$ cat src/rtl/pong_pkg.sv
// pong_pkg: match state encodings, winner codes and serve-direction constants shared across the Pong engine.
package pong_pkg;
  typedef enum logic [2:0] {
    S_IDLE      = 3'd0,
    S_SERVE     = 3'd1,
    S_PLAY      = 3'd2,
    S_POINT     = 3'd3,
    S_GAME_OVER = 3'd4,
    S_PAUSED    = 3'd5
  } state_t;
  localparam logic [1:0] WINNER_NONE = 2'b00;
  localparam logic [1:0] WINNER_P1   = 2'b01;
  localparam logic [1:0] WINNER_P2   = 2'b10;
  localparam logic SERVE_LEFT  = 1'b0;
  localparam logic SERVE_RIGHT = 1'b1;
endpackage

$ cat src/rtl/edge_rise.sv
// edge_rise: registered-previous-level rising-edge detector for a debounced button.
module edge_rise (
  input  logic clk,
  input  logic rst,
  input  logic level,
  output logic rise
);
  logic prev;
  always_ff @(posedge clk or posedge rst)
    if (rst) prev <= 1'b0;
    else prev <= level;
  assign rise = level & ~prev;
endmodule

$ cat src/rtl/pong_match_ctrl.sv
// pong_match_ctrl: Pong match sequencer (attract/serve/play/point/game-over), scores and ball gating.
// Define PONG_PAUSE_EN to add the PAUSED state driven by pause_btn.
module pong_match_ctrl
  import pong_pkg::*;
#(
  parameter int SCORE_W      = 4,
  parameter int WIN_SCORE    = 7,
  parameter int SERVE_FRAMES = 60,
  parameter int OVER_FRAMES  = 180
) (
  input  logic               clk,
  input  logic               rst,
  input  logic               frame_tick,
  input  logic               start_btn,
  input  logic               pause_btn,
  input  logic               out_left,
  input  logic               out_right,
  output logic               ball_run,
  output logic               ball_reset,
  output logic               serve_dir,
  output logic [SCORE_W-1:0] score_p1,
  output logic [SCORE_W-1:0] score_p2,
  output logic [1:0]         winner,
  output logic [2:0]         state_o
);
  localparam int CW = $clog2((SERVE_FRAMES > OVER_FRAMES ? SERVE_FRAMES : OVER_FRAMES) + 1);
  localparam logic [SCORE_W-1:0] WIN = SCORE_W'(WIN_SCORE);
  localparam logic [CW-1:0] SERVE_LAST = CW'(SERVE_FRAMES - 1);
  localparam logic [CW-1:0] OVER_LAST  = CW'(OVER_FRAMES - 1);
  state_t st;
  logic [CW-1:0] frame_cnt;
  logic start_rise;
  edge_rise u_start (.clk(clk), .rst(rst), .level(start_btn), .rise(start_rise));
`ifdef PONG_PAUSE_EN
  state_t saved;
  logic pause_rise;
  edge_rise u_pause (.clk(clk), .rst(rst), .level(pause_btn), .rise(pause_rise));
`else
  logic unused_pause;
  assign unused_pause = pause_btn;
`endif
  assign state_o = st;
  always_ff @(posedge clk or posedge rst) begin
    if (rst) begin
      st         <= S_IDLE;
      ball_run   <= 1'b0;
      ball_reset <= 1'b0;
      serve_dir  <= SERVE_RIGHT;
      score_p1   <= '0;
      score_p2   <= '0;
      winner     <= WINNER_NONE;
      frame_cnt  <= '0;
`ifdef PONG_PAUSE_EN
      saved      <= S_IDLE;
`endif
    end else begin
      ball_reset <= 1'b0;
      if (start_rise && (st == S_IDLE || st == S_GAME_OVER)) begin
        score_p1   <= '0;
        score_p2   <= '0;
        winner     <= WINNER_NONE;
        frame_cnt  <= '0;
        ball_reset <= 1'b1;
        st         <= S_SERVE;
      end else begin
        case (st)
          S_SERVE:
`ifdef PONG_PAUSE_EN
            if (pause_rise) begin
              saved <= st;
              st    <= S_PAUSED;
            end else
`endif
            if (frame_tick) begin
              if (frame_cnt == SERVE_LAST) begin
                frame_cnt <= '0;
                ball_run  <= 1'b1;
                st        <= S_PLAY;
              end else frame_cnt <= frame_cnt + 1'b1;
            end
          S_PLAY:
`ifdef PONG_PAUSE_EN
            if (pause_rise) begin
              saved    <= st;
              ball_run <= 1'b0;
              st       <= S_PAUSED;
            end else
`endif
            if (out_left || out_right) begin
              ball_run <= 1'b0;
              st       <= S_POINT;
              // simultaneous exits cancel: nobody scores, serve side kept
              if (out_left && !out_right) begin
                score_p2  <= score_p2 + 1'b1;
                serve_dir <= SERVE_LEFT;
              end else if (out_right && !out_left) begin
                score_p1  <= score_p1 + 1'b1;
                serve_dir <= SERVE_RIGHT;
              end
            end
          S_POINT:
            if (score_p1 == WIN) begin
              winner <= WINNER_P1;
              st     <= S_GAME_OVER;
            end else if (score_p2 == WIN) begin
              winner <= WINNER_P2;
              st     <= S_GAME_OVER;
            end else begin
              ball_reset <= 1'b1;
              st         <= S_SERVE;
            end
          S_GAME_OVER:
            if (frame_tick) begin
              if (frame_cnt == OVER_LAST) begin
                frame_cnt <= '0;
                st        <= S_IDLE;
              end else frame_cnt <= frame_cnt + 1'b1;
            end
`ifdef PONG_PAUSE_EN
          S_PAUSED:
            if (start_rise) begin
              frame_cnt <= '0;
              st        <= S_IDLE;
            end else if (pause_rise) begin
              ball_run <= (saved == S_PLAY);
              st       <= saved;
            end
`endif
          default: ;
        endcase
      end
    end
  end
endmodule

$ cat config.mk
export PLATFORM = ihp-sg13g2
export DESIGN_NAME = pong_match_ctrl
export DESIGN_NICKNAME = d
export VERILOG_FILES = /design/src/rtl/pong_pkg.sv /design/src/rtl/edge_rise.sv /design/src/rtl/pong_match_ctrl.sv
export SDC_FILE = /design/constraint.sdc
export NUM_CORES = 1
export LEC_CHECK = 0
export BUFFER_PORTS_ARGS = -buffer_cell sg13g2_buf_2
export CORE_UTILIZATION = 56
export CTS_CLUSTER_DIAMETER = 50
export DETAILED_ROUTE_END_ITERATION = 8
export PLACE_DENSITY = 0.81
export SLEW_MARGIN = 40
export SYNTH_ARGS = -nofsm -noshare
export SYNTH_HDL_FRONTEND = slang
export SYNTH_HIERARCHICAL = 1
export SYNTH_SLANG_ARGS = --single-unit
export TNS_END_PERCENT = 30
$ cat constraint.sdc
create_clock -name clk -period 1.5 [get_ports clk]
set_clock_uncertainty 0.05 [all_clocks]
set_input_delay 0.15 -clock clk [delete_from_list [all_inputs] [get_ports clk]]
set_output_delay 0.15 -clock clk [all_outputs]
set_load 0.03 [all_outputs]
; ---- Word level (Yosys, flattened, before mapping)
; Cells that the tools add are included.
[word_totals]
input_bits = 7
output_inout_bits = 16
reg_bits = 25
wordCells = 95
[classes]
addsub = 3
bitwise = 3
mux = 38
n_eq_ne = 17
reduce_logical = 25
[ops]
columns = cell, n
row1 = $mux W8, 5
row2 = $mux W4, 9
row3 = $mux W3, 8
row4 = $pmux W8 S2, 1
row5 = $reduce_bool A2 Y1, 7
row6 = $pmux W3 S4, 1
row7 = $mux W1, 9
row8 = $ne A3 B3 Y1 const B, 3
row9 = $add A4 B1 Y4 const B, 2
row10 = $add A8 B1 Y8 const B, 1
row11 = $eq A4 B3 Y1 const B, 2
row12 = $eq A8 B6 Y1 const B, 1
row13 = $eq A8 B8 Y1 const B, 1
row14 = $mux W2, 4
row15 = $ne A2 B2 Y1 const B, 4
row16 = $reduce_and A4 Y1, 2
row17 = $eq A3 B2 Y1 const B, 2
row18 = $reduce_and A3 Y1, 2
row19 = $reduce_and A6 Y1, 1
row20 = $reduce_bool A3 Y1, 2
row21 = $reduce_and A5 Y1, 1
row22 = $reduce_bool A5 Y1, 1
row23 = $eq A3 B1 Y1 const B, 1
row24 = $eq A3 B3 Y1 const B, 1
row25 = other kinds (10), 15

; ---- Longest topological paths before layout
; Gate-level depths: netlist (run 1).
[logic_depth]
depth_word = 7
depth_mapped = 8
depth_no_buf = 6

; ---- Modules after synthesis
; The synthesis (run 1) kept the hierarchy.
[modules_own_cells]
columns = mod, seq_area_each_um2, cells_per_inst, area_each_um2, instances
row1 = pong_match_ctrl, 1175.7, 157, 2476.5, 1
row2 = edge_rise, 49.0, 3, 67.1, 1

; ---- Worst setup path after synthesis (run 1)
; OpenSTA, ideal clock, no wires.
[synth_path]
path_type = register to register
startpoint = register st[1], in the netlist state_o[1]
endpoint = register st[0], in the netlist state_o[0]
t_required_ns = 1.328
arrival_time_ns = 0.957
path_slack_ns = 0.371
stages_incl_launch_ff = 6
period_less_slack_ns = 1.129
setup_ns = 0.122
n_path_buf = 0
cell_sequence = dfrbpq_1 -> nand2b_1 -> nor3_2 -> a22oi_1 -> nand2_1 -> mux2_1
[synth_between]
elab_chain_len = 5
word_cells_on_any_way = 16
classes_between = 9 x eq/ne / 2 x mux / 5 x reduce/logical
[synth_lines]
columns = element, line_no
row1 = from (decl), pong_match_ctrl.sv:30  ; state_t st;
row2 = from (signal assigned), pong_match_ctrl.sv:45  ; st <= S_IDLE;
row3 = from (signal assigned), pong_match_ctrl.sv:64  ; st <= S_SERVE;
row4 = from (signal assigned), pong_match_ctrl.sv:78  ; st <= S_PLAY;
row5 = $eq A3 B3 Y1 / $logic_not A3 Y1 (equally long branches), "pong_match_ctrl.sv:58, pong_match_ctrl.sv:66"
row6 = $logic_or A1 B1 Y1, pong_match_ctrl.sv:58  ; if (start_rise && (st == S_IDLE || st == S_GAME_OVER)) begin
row7 = $logic_and A1 B1 Y1, pong_match_ctrl.sv:58
row8 = $ne A3 B3 Y1 (no source line) (tied with other cells), -
row9 = $reduce_and A6 Y1 (no source line), -
; Parallel ways exist; a longest one is shown, timed or not.
; A chain may end at the register's enable or synchronous reset.

; ---- Worst setup path after layout (run 1)
[layout_path]
startpoint = input port start_btn
endpoint = register frame_cnt[4]
[layout_between]
elab_chain_len = 4
word_cells_on_any_way = 7
classes_between = 2 x eq/ne / 1 x mux / 1 x bitwise / 3 x reduce/logical
[layout_lines]
columns = element, line_no
row1 = from (decl), pong_match_ctrl.sv:14  ; input logic start_btn,
row2 = $and A1 B1 Y1 (*), edge_rise.sv:12  ; assign rise = level & ~prev;
row3 = via start_rise, pong_match_ctrl.sv:32  ; logic start_rise;
row4 = $logic_and A1 B1 Y1 (*), pong_match_ctrl.sv:58
row5 = $ne A3 B3 Y1 (no source line) (tied with other cells), -
row6 = $reduce_and A3 Y1 (no source line), -
row7 = to (signal assigned), pong_match_ctrl.sv:79  ; end else frame_cnt <= frame_cnt + 1'b1;
row8 = to (signal assigned), pong_match_ctrl.sv:117  ; end else frame_cnt <= frame_cnt + 1'b1;
row9 = to (decl), pong_match_ctrl.sv:31  ; logic [CW-1:0] frame_cnt;
; Mark *: on every way through the listed nets, which the timed path passes. The rest lies on a longest branch.

==> results of run 1 <==
==> registers in the layout, summed over array words and instances, names as in the netlist <==
signal        count
ball_reset        1
ball_run          1
frame_cnt         8
score_p1          4
score_p2          4
serve_dir         1
state_o           3
u_start/prev      1
winner            2
==> synthesized netlist by cell type, types with 5 or more instances <==
| master | number | share of area (%) |
|---|---|---|
| dfrbpq_1 | 25 | 48 |
| o21ai_1 | 20 | 7.1 |
| nand2_1 | 14 | 4.0 |
| nand3_1 | 12 | 4.3 |
| nor2_1 | 11 | 3.1 |
| inv_1 | 10 | 2.1 |
| a21o_1 | 7 | 3.5 |
| nor2b_1 | 7 | 2.5 |
| nand4_1 | 5 | 2.1 |
| or2_1 | 5 | 1.8 |
| xor2_1 | 5 | 2.9 |
==> what timing repair did <==
item	in CTS	in global routing
hold buffers	1	0
setup buffers	0	0
hold endpoints to repair	1	0
==> cell type report <==
class                   instances  area [µm²]  share of cell area, %
flip-flops and latches         25        1220                   43.8
inverters                      10        54.4                   1.95
clock buffers                   5        45.4                   1.62
multi-input cells             120        1190                   42.6
clock inverters                 3        16.3                  0.584
repair buffers                 30         265                   9.47
==> worst register-to-register path: cells and delay by family, from the launching register on <==
family             cells  stage delay, ps
AOI/OAI and AO/OA      2             230
DFF                    1             250
and+or+nand+nor        3             590
==> how the worst min path moves through the flow <==
stage / from / end / slack [ps]
global route: rst / u_start/prev / 70
floorplan: start_btn / u_start/prev / 130
finish: rst / u_start/prev / 90
detailed placement: start_btn / u_start/prev / 200
global placement: start_btn / u_start/prev / 200
CTS: rst / u_start/prev / 80
==> routing by layer <==
layer,share of wire [%],wire [µm],GRT usage [%]
Metal2,54,2290,16.8
Metal3,42,1760,8.67
Metal4,4.4,186,0.0932
Metal5,0,0,0
==> per-stage QoR <==
step	power (mW)	hold slack, ps	setup slack, ps	utilization [%]	area [µm²]
2_1_floorplan	1.41	132	371	-	2540
3_3_place_gp	1.47	197	315	63.4	2720
3_5_place_dp	1.49	199	298	63.4	2720
4_1_cts	1.69	81.5	164	65.3	2800
5_1_grt	1.77	73.4	92.6	65.3	2800
6_report	1.69	87.6	153	65.3	2800
==> where the power goes <==
group / total, mW / internal (mW) / switching, mW
sequential: 1.10 / 1.03 / 0.0743
clock: 0.212 / 0.0730 / 0.139
combinational: 0.372 / 0.146 / 0.226
==> cells by family (layout without fill, tap and decap cells) <==
logic type / after synthesis / after routing / synth area share (%)
multiplexers: 1 / 1 / 0.713
buffers and inverters: 15 / 48 / 4.99
AO/OA/AOI/OAI: 35 / 35 / 14.0
XOR/XNOR: 6 / 6 / 3.42
AND/OR/NAND/NOR: 78 / 78 / 28.7
flip-flops: 25 / 25 / 48.1
==> results.tsv, run 1 <==
metric	value	unit
status	complete, no violations	
hpwl	3.33	mm
post_route_cells_drive_above_1_share	16.1	%
clk_latency	210	ps
powerDensity	603	mW/mm²
cts-root-buf	buf_2	
cts_tree	built	
synthCells	160	
path_clk_slew	80	ps
syn2layout_area_growth	9.99	%
place_congestion	0.490	
path_cells	dlygate4sd3_1 -> buf_2 -> nor2b_2 -> nor2b_1 -> a21oi_1 -> or2_1 -> or4_1 -> nand3_1	
drv_fanout	0	
wire_per_inst	21.9	µm
drc	0	
critPathTopFamily	simple AND/OR/NAND/NOR gates	
ys_seq_elements	25	
vias	1206	
dieArea	0.0105	mm²
r2r_start	frame_cnt[0]	
ys_types	31	
final_cell_mix	buf_2, dfrbpq_1, o21ai_1	
wirelength	4.23	mm
r2r_end	frame_cnt[6]	
finalCriticalPeriod	1350	ps
taps	0	
antenna_found_initial	0	
drt_pre_antenna_iters	4	
row_count	17	
timing.final.crit_share	89.8	%
fp.dieW	102	µm
htreeDepth	2	
nets	199	
initial_utilization	59.3	%
synth_warnings	4	
first_iter_violations	112	
hold_class	in2async	
tightest_slew	252	ps
ioPinCount	23	
drv_slew	0	
numCtsBuffers	5	
path_class	in2reg	
rsz0062_at_grt	false	
numPortBuffers	21	
maxCapViolCount	0	
cts_resized	0	
worstSetupStartpoint	start_btn	
worstPathRequired	1550	ps
gr-total-overflow	0	
cp-end-kind	flip-flop	
final_common_cell	buf_2	
instances_no_fill	193	
fmax	743	MHz
ys.flop_type	dfrbpq_1	
critPathLaunchType	primary input	
viasPerCell	6.25	
worstSetupEndpoint	frame_cnt[4]	
avgSynthCellArea	15.9	µm²
dp.cells	184	
clock-sinks	25	
relSlewSlack	90.0	%
fillers	227	
rr_worst_depth	5	
report.final.hold_viol_count	0	
crit_buf_inv	2	
ant_nets	0	
die_h	102	µm
critPathMaxStageDelay	340	ps
tns	0	ps
setup_violations	0	
crit_path_max_fanout	8	
p_leak	104	nW
ir_drop	0.00305	V
rrSetupSlack	280	ps
crit_arrival	1400	ps
cpMaxStageDelayCell	dlygate4sd3_1	
core_area	0.00429	mm²
cts_buffer_depth	2	
synth.net_count	167	
diodes	0	
grt_start_max_net_pins	9	
grt_pass1_vias	1199	
yosysSeqAreaShare	48.1	%
grt_pass1_wl	7.07	mm
syn_area	0.00254	mm²
cp.depth	8	
track_usage	6.10	%
Power figures use the tool's default switching activity.
==> inputs of run 2 (changes only) <==
--- a/config.mk
+++ b/config.mk
@@ -6,10 +6,11 @@
 export NUM_CORES = 1
 export LEC_CHECK = 0
 export BUFFER_PORTS_ARGS = -buffer_cell sg13g2_buf_2
-export CORE_UTILIZATION = 56
+export CORE_MARGIN = 25
+export CORE_UTILIZATION = 51
 export CTS_CLUSTER_DIAMETER = 50
 export DETAILED_ROUTE_END_ITERATION = 8
-export PLACE_DENSITY = 0.81
+export PLACE_DENSITY = 0.86
 export SLEW_MARGIN = 40
 export SYNTH_ARGS = -nofsm -noshare
 export SYNTH_HDL_FRONTEND = slang
==> constraint.sdc (replaced) <==
create_clock -name clk -period 1.2 [get_ports clk]
set_clock_uncertainty 0.05 [all_clocks]
set_input_delay 0.12 -clock clk [delete_from_list [all_inputs] [get_ports clk]]
set_output_delay 0.12 -clock clk [all_outputs]
set_load 0.03 [all_outputs]
==> results.tsv, run 2 (synthesis gave the netlist of run 1 again) <==
metric	value	unit	change
rsz0062_at_grt	true		
timing.final.crit_share	94.0	%	
cp-end-kind	flip-flop		
antenna_found_initial	0		unchanged
dpl_cell_area	0.00276	mm²	+1.4%
fillers	265		+17%
final_common_cell	dfrbpq_1		
instances_no_fill	202		+4.7%
track_usage	5.21	%	-0.89 points
crit_buf_inv	0		-2
ioPinCount	23		unchanged
worstSetupStartpoint	frame_cnt[1]		
crit_path_max_fanout	4		-4
report.final.hold_viol_count	0		unchanged
pre_cts_ws	11.8	ps	-286 ps
drt_pre_antenna_iters	4		unchanged
largest_reg_flops	8		unchanged
wirelength	5.01	mm	+18%
fin_area	0.00292	mm²	+4.3%
crit_arrival	1160	ps	-240 ps
dp.cells	189		+2.7%
path_clk_slew	50	ps	-30 ps
finalCriticalPeriod	1130	ps	
grt_start_max_net_pins	9		unchanged
final_cell_mix	dfrbpq_1, buf_2, o21ai_1		
fmax	886	MHz	
tightest_slew	212	ps	-39.8 ps
wire_per_inst	24.8	µm	+13%
ant_nets	0		unchanged
maxCapViolCount	0		unchanged
place_congestion	0.526		+7.4%
whs	56.5	ps	-31.1 ps
fin_ws	71.5	ps	-82.0 ps
hold_class	in2reg		
syn2layout_area_growth	14.7	%	
numCtsBuffers	5		unchanged
regMostFlops	frame_cnt		
critPathTopFamily	simple AND/OR/NAND/NOR gates		
p_leak	128	nW	+23%
drc	0		unchanged
drv_fanout	0		unchanged
drv_slew	0		unchanged
setup_violations	0		unchanged
cts_buffer_depth	2		unchanged
cts-root-buf	buf_4		
htreeDepth	2		unchanged
grt_pass1_wl	8.25	mm	+17%
core_area	0.00477	mm²	+11%
vias	1283		+6.4%
nets	208		+4.5%
cts_tree	built		
numPortBuffers	21		unchanged
grt_pass1_vias	1273		+6.2%
worstPathRequired	1230	ps	-320 ps
critPathMaxStageDelay	210	ps	-130 ps
cpMaxStageDelayCell	dfrbpq_1		
taps	0		unchanged
critPathLaunchType	flip-flop		
rrSetupSlack	70	ps	-210 ps
relSlewSlack	91.5	%	+1.6 points
r2r_start	frame_cnt[1]		
clk_latency	200	ps	about the same
worstHoldStart	frame_tick		
clock-sinks	25		unchanged
fp.dieW	121	µm	+18%
initial_utilization	53.3	%	-6.0 points
row_count	18		+1
status	complete, no violations		
post_route_cells_drive_above_1_share	19.3	%	+3.2 points
path_class	reg2reg		
die_h	121	µm	+18%
diodes	0		unchanged
ir_drop	0.00394	V	+29%
gr-total-overflow	0		unchanged
powerDensity	772	mW/mm²	+28%
first_iter_violations	121		+8.0%
hpwl	3.90	mm	+17%
path_cells	nand3b_1 -> or2_1 -> o21ai_1 -> nand2_1 -> mux2_1		
dieArea	0.0146	mm²	+39%
largestRegisters	frame_cnt: 8 flops, score_p1: 4 flops, score_p2: 4 flops		
viasPerCell	6.35		+1.6%
run 2: cell count changes in the layout (fill, tap and decap cells not counted), sizes merged:
cell | previous run | this run
buf | 34 | 43
run 2: report_power, final:
group          internal (mW)  switching (mW)  total, mW
Clock                  0.162           0.192      0.354
Sequential              1.30          0.0869       1.38
Combinational          0.206           0.310      0.516
run 2: per-stage QoR:
| stage | total power, mW | util, % | setup TNS, ps |
|---|---|---|---|
| after floorplan | 1.76 | - | 0 |
| after global placement | 1.86 | 57.8 | 0 |
| after detailed placement | 1.89 | 57.8 | 0 |
| after CTS | 2.24 | 60.0 | 0 |
| after global routing | 2.37 | 61.2 | -26.7 |
| final | 2.25 | 61.2 | 0 |
run 2: path summary, 6_finish.rpt:
check,cells after the start,to
max,5,state_o[0]
min,3,ball_run
max reg2reg,5,state_o[0]
min reg2reg,2,serve_dir
max in group asynchronous,3,frame_cnt[0]
min in group asynchronous,2,u_start/prev
run 2: cell type report:
| cell class | instances | area (µm²) | share of cell area [%] |
|---|---|---|---|
| flip-flops and latches | 25 | 1230 | 42.1 |
| clock buffers | 5 | 72.6 | 2.49 |
| repair buffers | 39 | 339 | 11.6 |
| clock inverters | 3 | 16.3 | 0.560 |
| inverters | 10 | 54.4 | 1.87 |
| multi-input cells | 120 | 1210 | 41.4 |
run 2: per-layer routing:
metal   wire [µm]  global-route usage, %  share of wire (%)  vias to the layer above
Metal5          0                      0                  0                        -
Metal4        150                      0                3.0                        0
Metal3       1960                   6.84                 39                       33
Metal2       2900                   15.0                 58                      586
Metal1          -                      -                  -                      664
run 2: worst register-to-register path: cells and delay by family (launching register included):
kind               cells  stage delay, ps
and+or+nand+nor        3             450
DFF                    1             210
AOI/OAI and AO/OA      1             160
muxes                  1             140
run 2: timing repair:
action | 4_1_cts | 5_1_grt
endpoints found under the hold margin | 1 | 0
endpoints found under the setup margin | 0 | 20
hold buffers | 1 | 0
resized for setup | 0 | 6
setup buffers | 0 | 4
